==> src/rtl/aes_pkg.sv <==
`default_nettype none
// aes_pkg: shared widths, FSM state encoding and defaults for the AES host-side SPI master.
package aes_pkg;

  localparam int SETTLE_DEFAULT = 2;

  typedef enum logic [2:0] {
    IDLE   = 3'd0,
    TX     = 3'd1,
    SETTLE = 3'd2,
    RX     = 3'd3,
    DONE   = 3'd4
  } state_e;

  function automatic int KW(input int nk);
    return 32 * nk;
  endfunction

  function automatic int BW(input int nb);
    return 32 * nb;
  endfunction

endpackage
`default_nettype wire

==> src/rtl/spi_shift_reg.sv <==
`default_nettype none
// spi_shift_reg: width-N shift register with parallel load, MSB shift-out and LSB shift-in.
module spi_shift_reg #(
  parameter int N = 8
) (
  input  logic         clk,
  input  logic         rst,
  input  logic         load_i,
  input  logic [N-1:0] load_data_i,
  input  logic         shift_i,
  input  logic         sin_i,
  output logic         msb_o,
  output logic [N-1:0] next_o
);

  logic [N-1:0] data_q;

  // next_o is the post-shift value, letting the owner capture the final bit in the same edge
  assign next_o = {data_q[N-2:0], sin_i};
  assign msb_o  = data_q[N-1];

  always_ff @(posedge clk or posedge rst) begin
    if (rst) begin
      data_q <= '0;
    end else if (load_i) begin
      data_q <= load_data_i;
    end else if (shift_i) begin
      data_q <= next_o;
    end
  end

endmodule
`default_nettype wire

==> src/rtl/aes_spi_master.sv <==
`default_nettype none
// aes_spi_master: serialises key then ciphertext onto Mosi, waits a settle gap,
// then shifts the decrypted block back in from Miso (one bit per clk).
module aes_spi_master #(
  parameter int  nk     = 8,
  parameter int  nb     = 4,
  parameter int  SETTLE = aes_pkg::SETTLE_DEFAULT,
  localparam int KW     = aes_pkg::KW(nk),
  localparam int BW     = aes_pkg::BW(nb)
) (
  input  logic          clk,
  input  logic          rst,
  input  logic          start,
  input  logic [KW-1:0] key_in,
  input  logic [BW-1:0] block_in,
  input  logic          Miso,
  output logic          Mosi,
  output logic          cs_enc,
  output logic          busy,
  output logic          done,
  output logic [BW-1:0] result
);

  localparam int TXN = KW + BW;
  localparam int CW  = $clog2(TXN + 1);

  aes_pkg::state_e state_q, state_d;
  logic [CW-1:0]   cnt_q, cnt_d;
  logic [BW-1:0]   result_q, result_d;

  logic            tx_load, tx_msb, rx_shift;
  logic [BW-1:0]   rx_next;
  logic [TXN-1:0]  unused_tx_next;
  logic            unused_rx_msb;

  assign tx_load  = (state_q == aes_pkg::IDLE) && start;
  assign rx_shift = (state_q == aes_pkg::RX);

  spi_shift_reg #(.N(TXN)) u_tx_sr (
    .clk         (clk),
    .rst         (rst),
    .load_i      (tx_load),
    .load_data_i ({key_in, block_in}),
    .shift_i     (state_q == aes_pkg::TX),
    .sin_i       (1'b0),
    .msb_o       (tx_msb),
    .next_o      (unused_tx_next)
  );

  spi_shift_reg #(.N(BW)) u_rx_sr (
    .clk         (clk),
    .rst         (rst),
    .load_i      (tx_load),
    .load_data_i ({BW{1'b0}}),
    .shift_i     (rx_shift),
    .sin_i       (Miso),
    .msb_o       (unused_rx_msb),
    .next_o      (rx_next)
  );

  always_ff @(posedge clk or posedge rst) begin
    if (rst) begin
      state_q  <= aes_pkg::IDLE;
      cnt_q    <= '0;
      result_q <= '0;
    end else begin
      state_q  <= state_d;
      cnt_q    <= cnt_d;
      result_q <= result_d;
    end
  end

  always_comb begin
    state_d  = state_q;
    cnt_d    = cnt_q + CW'(1);
    result_d = result_q;
    Mosi     = 1'b0;
    cs_enc   = 1'b1;
    busy     = 1'b0;
    done     = 1'b0;
    case (state_q)
      aes_pkg::IDLE: begin
        cnt_d = '0;
        if (start) state_d = aes_pkg::TX;
      end
      aes_pkg::TX: begin
        cs_enc = 1'b0;
        busy   = 1'b1;
        Mosi   = tx_msb;
        if (cnt_q == CW'(TXN - 1)) begin
          state_d = aes_pkg::SETTLE;
          cnt_d   = '0;
        end
      end
      aes_pkg::SETTLE: begin
        cs_enc = 1'b0;
        busy   = 1'b1;
        if (cnt_q == CW'(SETTLE - 1)) begin
          state_d = aes_pkg::RX;
          cnt_d   = '0;
        end
      end
      aes_pkg::RX: begin
        cs_enc = 1'b0;
        busy   = 1'b1;
        // Final Miso bit is folded in here so result is complete on entry to DONE
        if (cnt_q == CW'(BW - 1)) begin
          result_d = rx_next;
          state_d  = aes_pkg::DONE;
          cnt_d    = '0;
        end
      end
      aes_pkg::DONE: begin
        done    = 1'b1;
        cnt_d   = '0;
        state_d = aes_pkg::IDLE;
      end
      default: begin
        cnt_d   = '0;
        state_d = aes_pkg::IDLE;
      end
    endcase
  end

  assign result = result_q;

endmodule
`default_nettype wire

==> config.mk <==
export PLATFORM = ihp-sg13g2
export DESIGN_NAME = aes_spi_master
export DESIGN_NICKNAME = d
export VERILOG_FILES = /design/src/rtl/aes_pkg.sv /design/src/rtl/spi_shift_reg.sv /design/src/rtl/aes_spi_master.sv
export SDC_FILE = /design/constraint.sdc
export NUM_CORES = 2
export LEC_CHECK = 0
export BUFFER_PORTS_ARGS = -buffer_cell sg13g2_buf_2
export CAP_MARGIN = 20
export CORE_UTILIZATION = 40
export DETAILED_ROUTE_END_ITERATION = 10
export PLACE_DENSITY = 0.58
export SYNTH_ARGS = -nofsm -noshare
export SYNTH_HDL_FRONTEND = slang
export SYNTH_SLANG_ARGS = --single-unit
==> constraint.sdc <==
create_clock -name clk -period 17.6 [get_ports clk]
set_input_delay 3.52 -clock clk [delete_from_list [all_inputs] [get_ports clk]]
set_output_delay 3.52 -clock clk [all_outputs]
set_load 0.01 [all_outputs]
## Word-level counts from Yosys, hierarchy flattened

Index checks and enable logic that the tools add are counted.
Widths: inputs -> output; s select.

| storage, ports and cells | value |
|---|---|
| register bits | 651 |

| operators by class | value |
|---|---|
| equality and inequality tests | 11 |
| muxes and demuxes | 17 |
| reduce and logical (&&, ||, !) cells | 7 |
| add/subtract/negate cells | 1 |

Operators by type and width:

| operator | count |
|---|---|
| $mux 384 | 2 |
| $mux 127 | 2 |
| $mux 9 | 3 |
| $pmux 9 s3 | 1 |
| $mux 3 | 4 |
| $pmux 3 s4 | 1 |
| $add 9x1->9 const B | 1 |
| $eq 9x1->1 const B | 1 |
| $eq 9x7->1 const B | 1 |
| $eq 9x9->1 const B | 1 |
| $eq 3x2->1 const B | 2 |
| $ne 2x2->1 const B | 3 |
| $mux 1 | 4 |
| $reduce_and 4->1 | 1 |
| $reduce_bool 2->1 | 2 |
| $eq 3x1->1 const B | 1 |
| $eq 3x3->1 const B | 1 |
| $logic_not 3->1 | 1 |
| $reduce_or 3->1 | 1 |
| $ne 2x1->1 const B | 1 |
| $reduce_and 2->1 | 1 |
| $logic_and 1x1->1 | 1 |

## Longest topological paths before layout

| depth | value |
|---|---|
| word-level depth | 3 |
| mapped depth | 10 |
| mapped depth without buffers | 4 |

## By module

Synthesis repeated with hierarchy kept, for this count alone.

| second synthesis, totals | value |
|---|---|
| cell total of the unflattened synthesis | 2001 |
| area, all modules | 57668.9 sq um |

Modules (own cells, without submodules):

| module | instances | area an instance (sq um) | cells an instance | seq. area each (sq um) |
|---|---|---|---|---|
| spi_shift_reg at u_tx_sr | 1 | 35447.9 | 1242 | 18811.7 |
| spi_shift_reg at u_rx_sr | 1 | 11839.0 | 416 | 6270.6 |
| aes_spi_master | 1 | 10382.0 | 343 | 6858.4 |

## Worst setup path before layout

OpenSTA, ideal clock, no wires.

| timing | value |
|---|---|
| path type | register to output |
| from | reg state_q[1] |
| to | out Mosi |
| path slack | 13218 ps |
| arrival time | 862 ps |
| buffers on the path | 4 |
| cell stages (with the launch flop) | 8 |
| cells stage by stage | dfrbpq_1 > buf_4 > nor2_1 > and2_1 > buf_4 > buf_8 > buf_4 > and2_1 |

| on the way | value |
|---|---|
| longest elaborated chain between the ends | 2 |

RTL lines:

| item | line | text |
|---|---|---|
| from (decl) | aes_spi_master.sv:27 | `aes_pkg::state_e state_q, state_d;` |
| from (signal assigned) | aes_spi_master.sv:63 | `state_q <= aes_pkg::IDLE;` |
| from (signal assigned) | aes_spi_master.sv:67 | `state_q <= state_d;` |
| $eq 3x1->1 | aes_spi_master.sv:81 | `case (state_q)` |
| $mux 1 | aes_spi_master.sv:81 |  |
| to (decl) | aes_spi_master.sv:17 | `output logic Mosi,` |

No other way between the ends.

## Worst setup path after layout

| timing | value |
|---|---|
| from | in start |
| to | reg u_tx_sr.data_q[167] |

| on the way | value |
|---|---|
| longest elaborated chain between the ends | 2 |

RTL lines:

| item | line | text |
|---|---|---|
| from (decl) | aes_spi_master.sv:13 | `input logic start,` |
| $logic_and 1x1->1 (*) | aes_spi_master.sv:36 | `assign tx_load = (state_q == aes_pkg::IDLE) && start;` |
| $mux 384 or $reduce_bool 2->1 (tied branches) | n/a |  |
| to (signal assigned) | spi_shift_reg.sv:26 | `data_q <= load_data_i;` |
| to (signal assigned) | spi_shift_reg.sv:28 | `data_q <= next_o;` |
| to (decl) | spi_shift_reg.sv:16 | `logic [N-1:0] data_q;` |

Mark *: on every way between the ends. The rest lies on a longest branch, timed or not.
A chain may end at the register's enable or synchronous reset.

==> results.ini <==
[worst_setup_path]
worst_r2r_endpoint=result[54]$_DFFE_PP0P_
critical_path.n_buffers_inverters=9
data_arrival_at_the_endpoint_of_the_critical_path_ps=5690
cp-end-kind=register
rrSetupSlack_ps=14950
setup.worst_path.start_class=input pin
largest_driver_fanout_on_the_critical_path=8
setup.worst_path.class=input pin to register
crit_family=buffers and inverters
critPathRequiredTime_ps=17820
r2r_start=cnt_q[2]$_DFF_PP0_
worstRegToRegCells=9
crit_path_top_cell_by_count=sg13g2_buf_1
max_stage_delay_ps=260
critical_path.slowest_cell=sg13g2_buf_1
critical_path.cell_chain=buf_2 -> nand3b_1 -> buf_1 -> buf_1 -> buf_1 -> buf_1 -> buf_1 -> buf_1 -> buf_1 -> buf_1 -> mux2_1

[grt]
antenna_found_initial=0
first_global_vias=20812
largest_net_degree_at_the_start_of_global_routing=17
global_route.overflow_total=0
grt_usage_pct=8.36
grt_first_pass_wirelength_mm=159

[sta]
max_slew.worst_pin.slew_ps=316
finalClockSkew_ps=12.4
fanout_violations=1
fin_tns_setup_ps=0
grt_setup_unrepaired=no
max_freq_ghz=0.183
hold_viol=0
final_critical_path_setup_slack_ps=12130
fin_crit_share_pct=31.1
period_minus_slack_ps=5470
finalSetupViolations=0
maxSlewViolCount=0
maxSlewHeadroom_pct=87.4

[clock_network]
ctsRootBufferMaster=sg13g2_buf_16
h-tree-depth=4
cts-buffers-inserted=99
clk_transition_reported_paths_ps=20
holdBufCountCts=0
cts.path.max_buffers=3
post_cts.repair.setup_buffers=0
cts_tree=built
clkSinkCount=651
clk-insertion-delay-late_ps=350
post_cts_resize_count=0

[detailed_routing]
metal4RoutedLength_microns=495
drc=0
total_length_of_routed_wires_mm=106
route.metal3.wl_mm=50.5
wire_length_the_detailed_router_placed_on_metal2_mm=55.4
drt-initial-drc-count=722
drt_first_pass_iters=5
antenna_violating_nets_post_route=0
topRoutingLayerUsed=Metal4
routed_len_inst_microns=36.3
number_of_vias_in_the_routed_layout=18174
avgViaCountPerCell=6.20

[placed_design]
numPortBuffers=519
gp_routability_congestion=0.603
placement.setup.worst_slack_ps=11750
dp_hpwl_mm=85.0

[logic_synthesis]
ys_seq_area_share_pct=59.1
synth_largest_type_area_fraction_pct=59.1
synth_warnings=1
synth_top_flop_cell=sg13g2_dfrbpq_1
synthesis.instances=2150
netlist.top_cell.by_area=sg13g2_dfrbpq_1
synth_top_cells_by_area=sg13g2_dfrbpq_1 (59%), sg13g2_mux2_1 (30%), sg13g2_nand2_1 (3.5%), sg13g2_a21oi_1 (2.1%), sg13g2_buf_4 (1.0%)
synth.ff_latch_count=651
post_synth_num_cell_types=28
synth_net_count=2538
mappedNetlistArea_sq_um=54000
mean_cell_area_of_the_mapped_netlist_sq_um=25.1

[cells_and_area]
diodes=0
fill_cell_count=7186
num-nets-final=3308
finalCoreUtilization_pct=48.0
post_route_cells_drive_above_1_share_pct=21.7
syn2layout_area_growth_pct=18.2

[worst_hold_path]
min_delay_worst_endpoint=u_tx_sr.data_q[383]$_DFFE_PP0P_
hold_start=u_tx_sr.data_q[383]$_DFFE_PP0P_
min_path_type=register to register
worstHoldPathCells=2

[power]
leakagePower_nw=4840
power.ir.vdd_worst_mv=0.794
power.density_cell_area_nw_per_um2=61.2

[die]
design.portCount=520
taps=0
die_h_microns=402
start_util_pct=40.6
fp.dieW_microns=402
placeableCoreArea_sq_um=133000
floorplan.rows=96
fp.dieArea_sq_um=162000

[outcome]
outcome=finished with violations
violations=fanout limit

[run]
maxCapViolations=0

## routing by layer
layer	vias up	global-route usage [%]
Metal1	9684	-
Metal2	8413	19.2
Metal5	-	0
Metal3	77	14.6
Metal4	0	0.0232
## power breakdown
part	internal [mW]	switching [mW]	total [mW]
Clock	0.939	0.451	1.39
Combinational	0.157	0.0809	0.239
Sequential	2.21	0.0643	2.27
Total	3.30	0.596	3.90
## kinds of logic after synthesis
family / Yosys count / synth area share [%]
flip-flops: 651 / 59.1
XOR/XNOR: 7 / 0.188
buffers and inverters: 166 / 4.31
AO/OA/AOI/OAI: 134 / 2.27
AND/OR/NAND/NOR: 301 / 4.22
multiplexers: 891 / 29.9
## layout by cell type (no fill, tap or decap)
| master | n |
|---|---|
| sg13g2_nor3_1 | 3 |
| sg13g2_nand2b_1 | 2 |
| sg13g2_and4_1 | 2 |
| sg13g2_a221oi_1 | 1 |
| sg13g2_nand3b_1 | 1 |
| sg13g2_a22oi_1 | 3 |
| sg13g2_o21ai_1 | 3 |
| sg13g2_inv_1 | 6 |
| sg13g2_or3_1 | 1 |
| sg13g2_xnor2_1 | 2 |
| sg13g2_buf_1 | 310 |
| sg13g2_buf_16 | 114 |
| sg13g2_nor2b_2 | 1 |
| sg13g2_nor2_1 | 11 |
| sg13g2_nand2_1 | 261 |
| sg13g2_nand3_1 | 6 |
| sg13g2_xor2_1 | 5 |
| sg13g2_a21oi_1 | 127 |
| sg13g2_mux2_1 | 891 |
| sg13g2_nor4_1 | 4 |
| sg13g2_nor3_2 | 1 |
| sg13g2_nand4_1 | 2 |
| sg13g2_and2_1 | 4 |
| sg13g2_or2_1 | 2 |
| sg13g2_buf_2 | 519 |
| sg13g2_dfrbpq_1 | 651 |
## sequential cells by signal, indices dropped and copies added, names as in the netlist
| register | cells |
|---|---|
| u_tx_sr.data_q | 384 |
| result | 128 |
| u_rx_sr.data_q | 127 |
| cnt_q | 9 |
| state_q | 3 |
## Yosys cell counts (2+ instances only)
| library cell | number |
|---|---|
| sg13g2_inv_1 | 6 |
| sg13g2_buf_1 | 35 |
| sg13g2_buf_2 | 57 |
| sg13g2_dfrbpq_1 | 651 |
| sg13g2_nor4_1 | 4 |
| sg13g2_mux2_1 | 891 |
| sg13g2_nor3_1 | 3 |
| sg13g2_a21oi_1 | 127 |
| sg13g2_xor2_1 | 5 |
| sg13g2_nand2b_1 | 2 |
| sg13g2_buf_16 | 12 |
| sg13g2_nand3_1 | 6 |
| sg13g2_o21ai_1 | 3 |
| sg13g2_and2_1 | 4 |
| sg13g2_nor2_1 | 11 |
| sg13g2_buf_4 | 38 |
| sg13g2_a22oi_1 | 3 |
| sg13g2_xnor2_1 | 2 |
| sg13g2_nand2_1 | 261 |
| sg13g2_and4_1 | 2 |
| sg13g2_buf_8 | 18 |
| sg13g2_or2_1 | 2 |
| sg13g2_nand4_1 | 2 |
## per-stage QoR
step	hold WS, ps	total power, mW	std cells	cell area [sq um]
2_1_floorplan	267	2.52	2150	54000
3_3_place_gp	282	2.52	2819	58700
3_5_place_dp	287	2.53	2819	58700
4_1_cts	294	3.92	2933	63800
5_1_grt	317	4.01	2933	63800
6_report	292	3.90	2933	63800
## worst max-delay path by stage
stage / startpoint / to / depth (start not counted)
after floorplan: rst / cnt_q[0]$_DFF_PP0_ / 1
after global placement: start / u_tx_sr.data_q[167]$_DFFE_PP0P_ / 11
after detailed placement: start / u_tx_sr.data_q[167]$_DFFE_PP0P_ / 11
after CTS: start / u_tx_sr.data_q[167]$_DFFE_PP0P_ / 11
after global routing: start / u_tx_sr.data_q[167]$_DFFE_PP0P_ / 11
final: start / u_tx_sr.data_q[167]$_DFFE_PP0P_ / 11
## layout make-up
| cell class | instances | area, sq um | share of cell area (%) |
|---|---|---|---|
| clock buffer | 114 | 5170 | 8.10 |
| sequential | 651 | 31900 | 50.0 |
| inverter | 6 | 32.7 | 0.0512 |
| timing repair buffer | 829 | 6960 | 10.9 |
| multi-input combinational | 1333 | 19800 | 31.0 |
## tightest hold or removal path, cell delays in order, from the launching register on
cell             delay [ps]
sg13g2_dfrbpq_1         170
sg13g2_nand3_1           40
sg13g2_nand2_1           40
(Power assumes the default switching activity.)
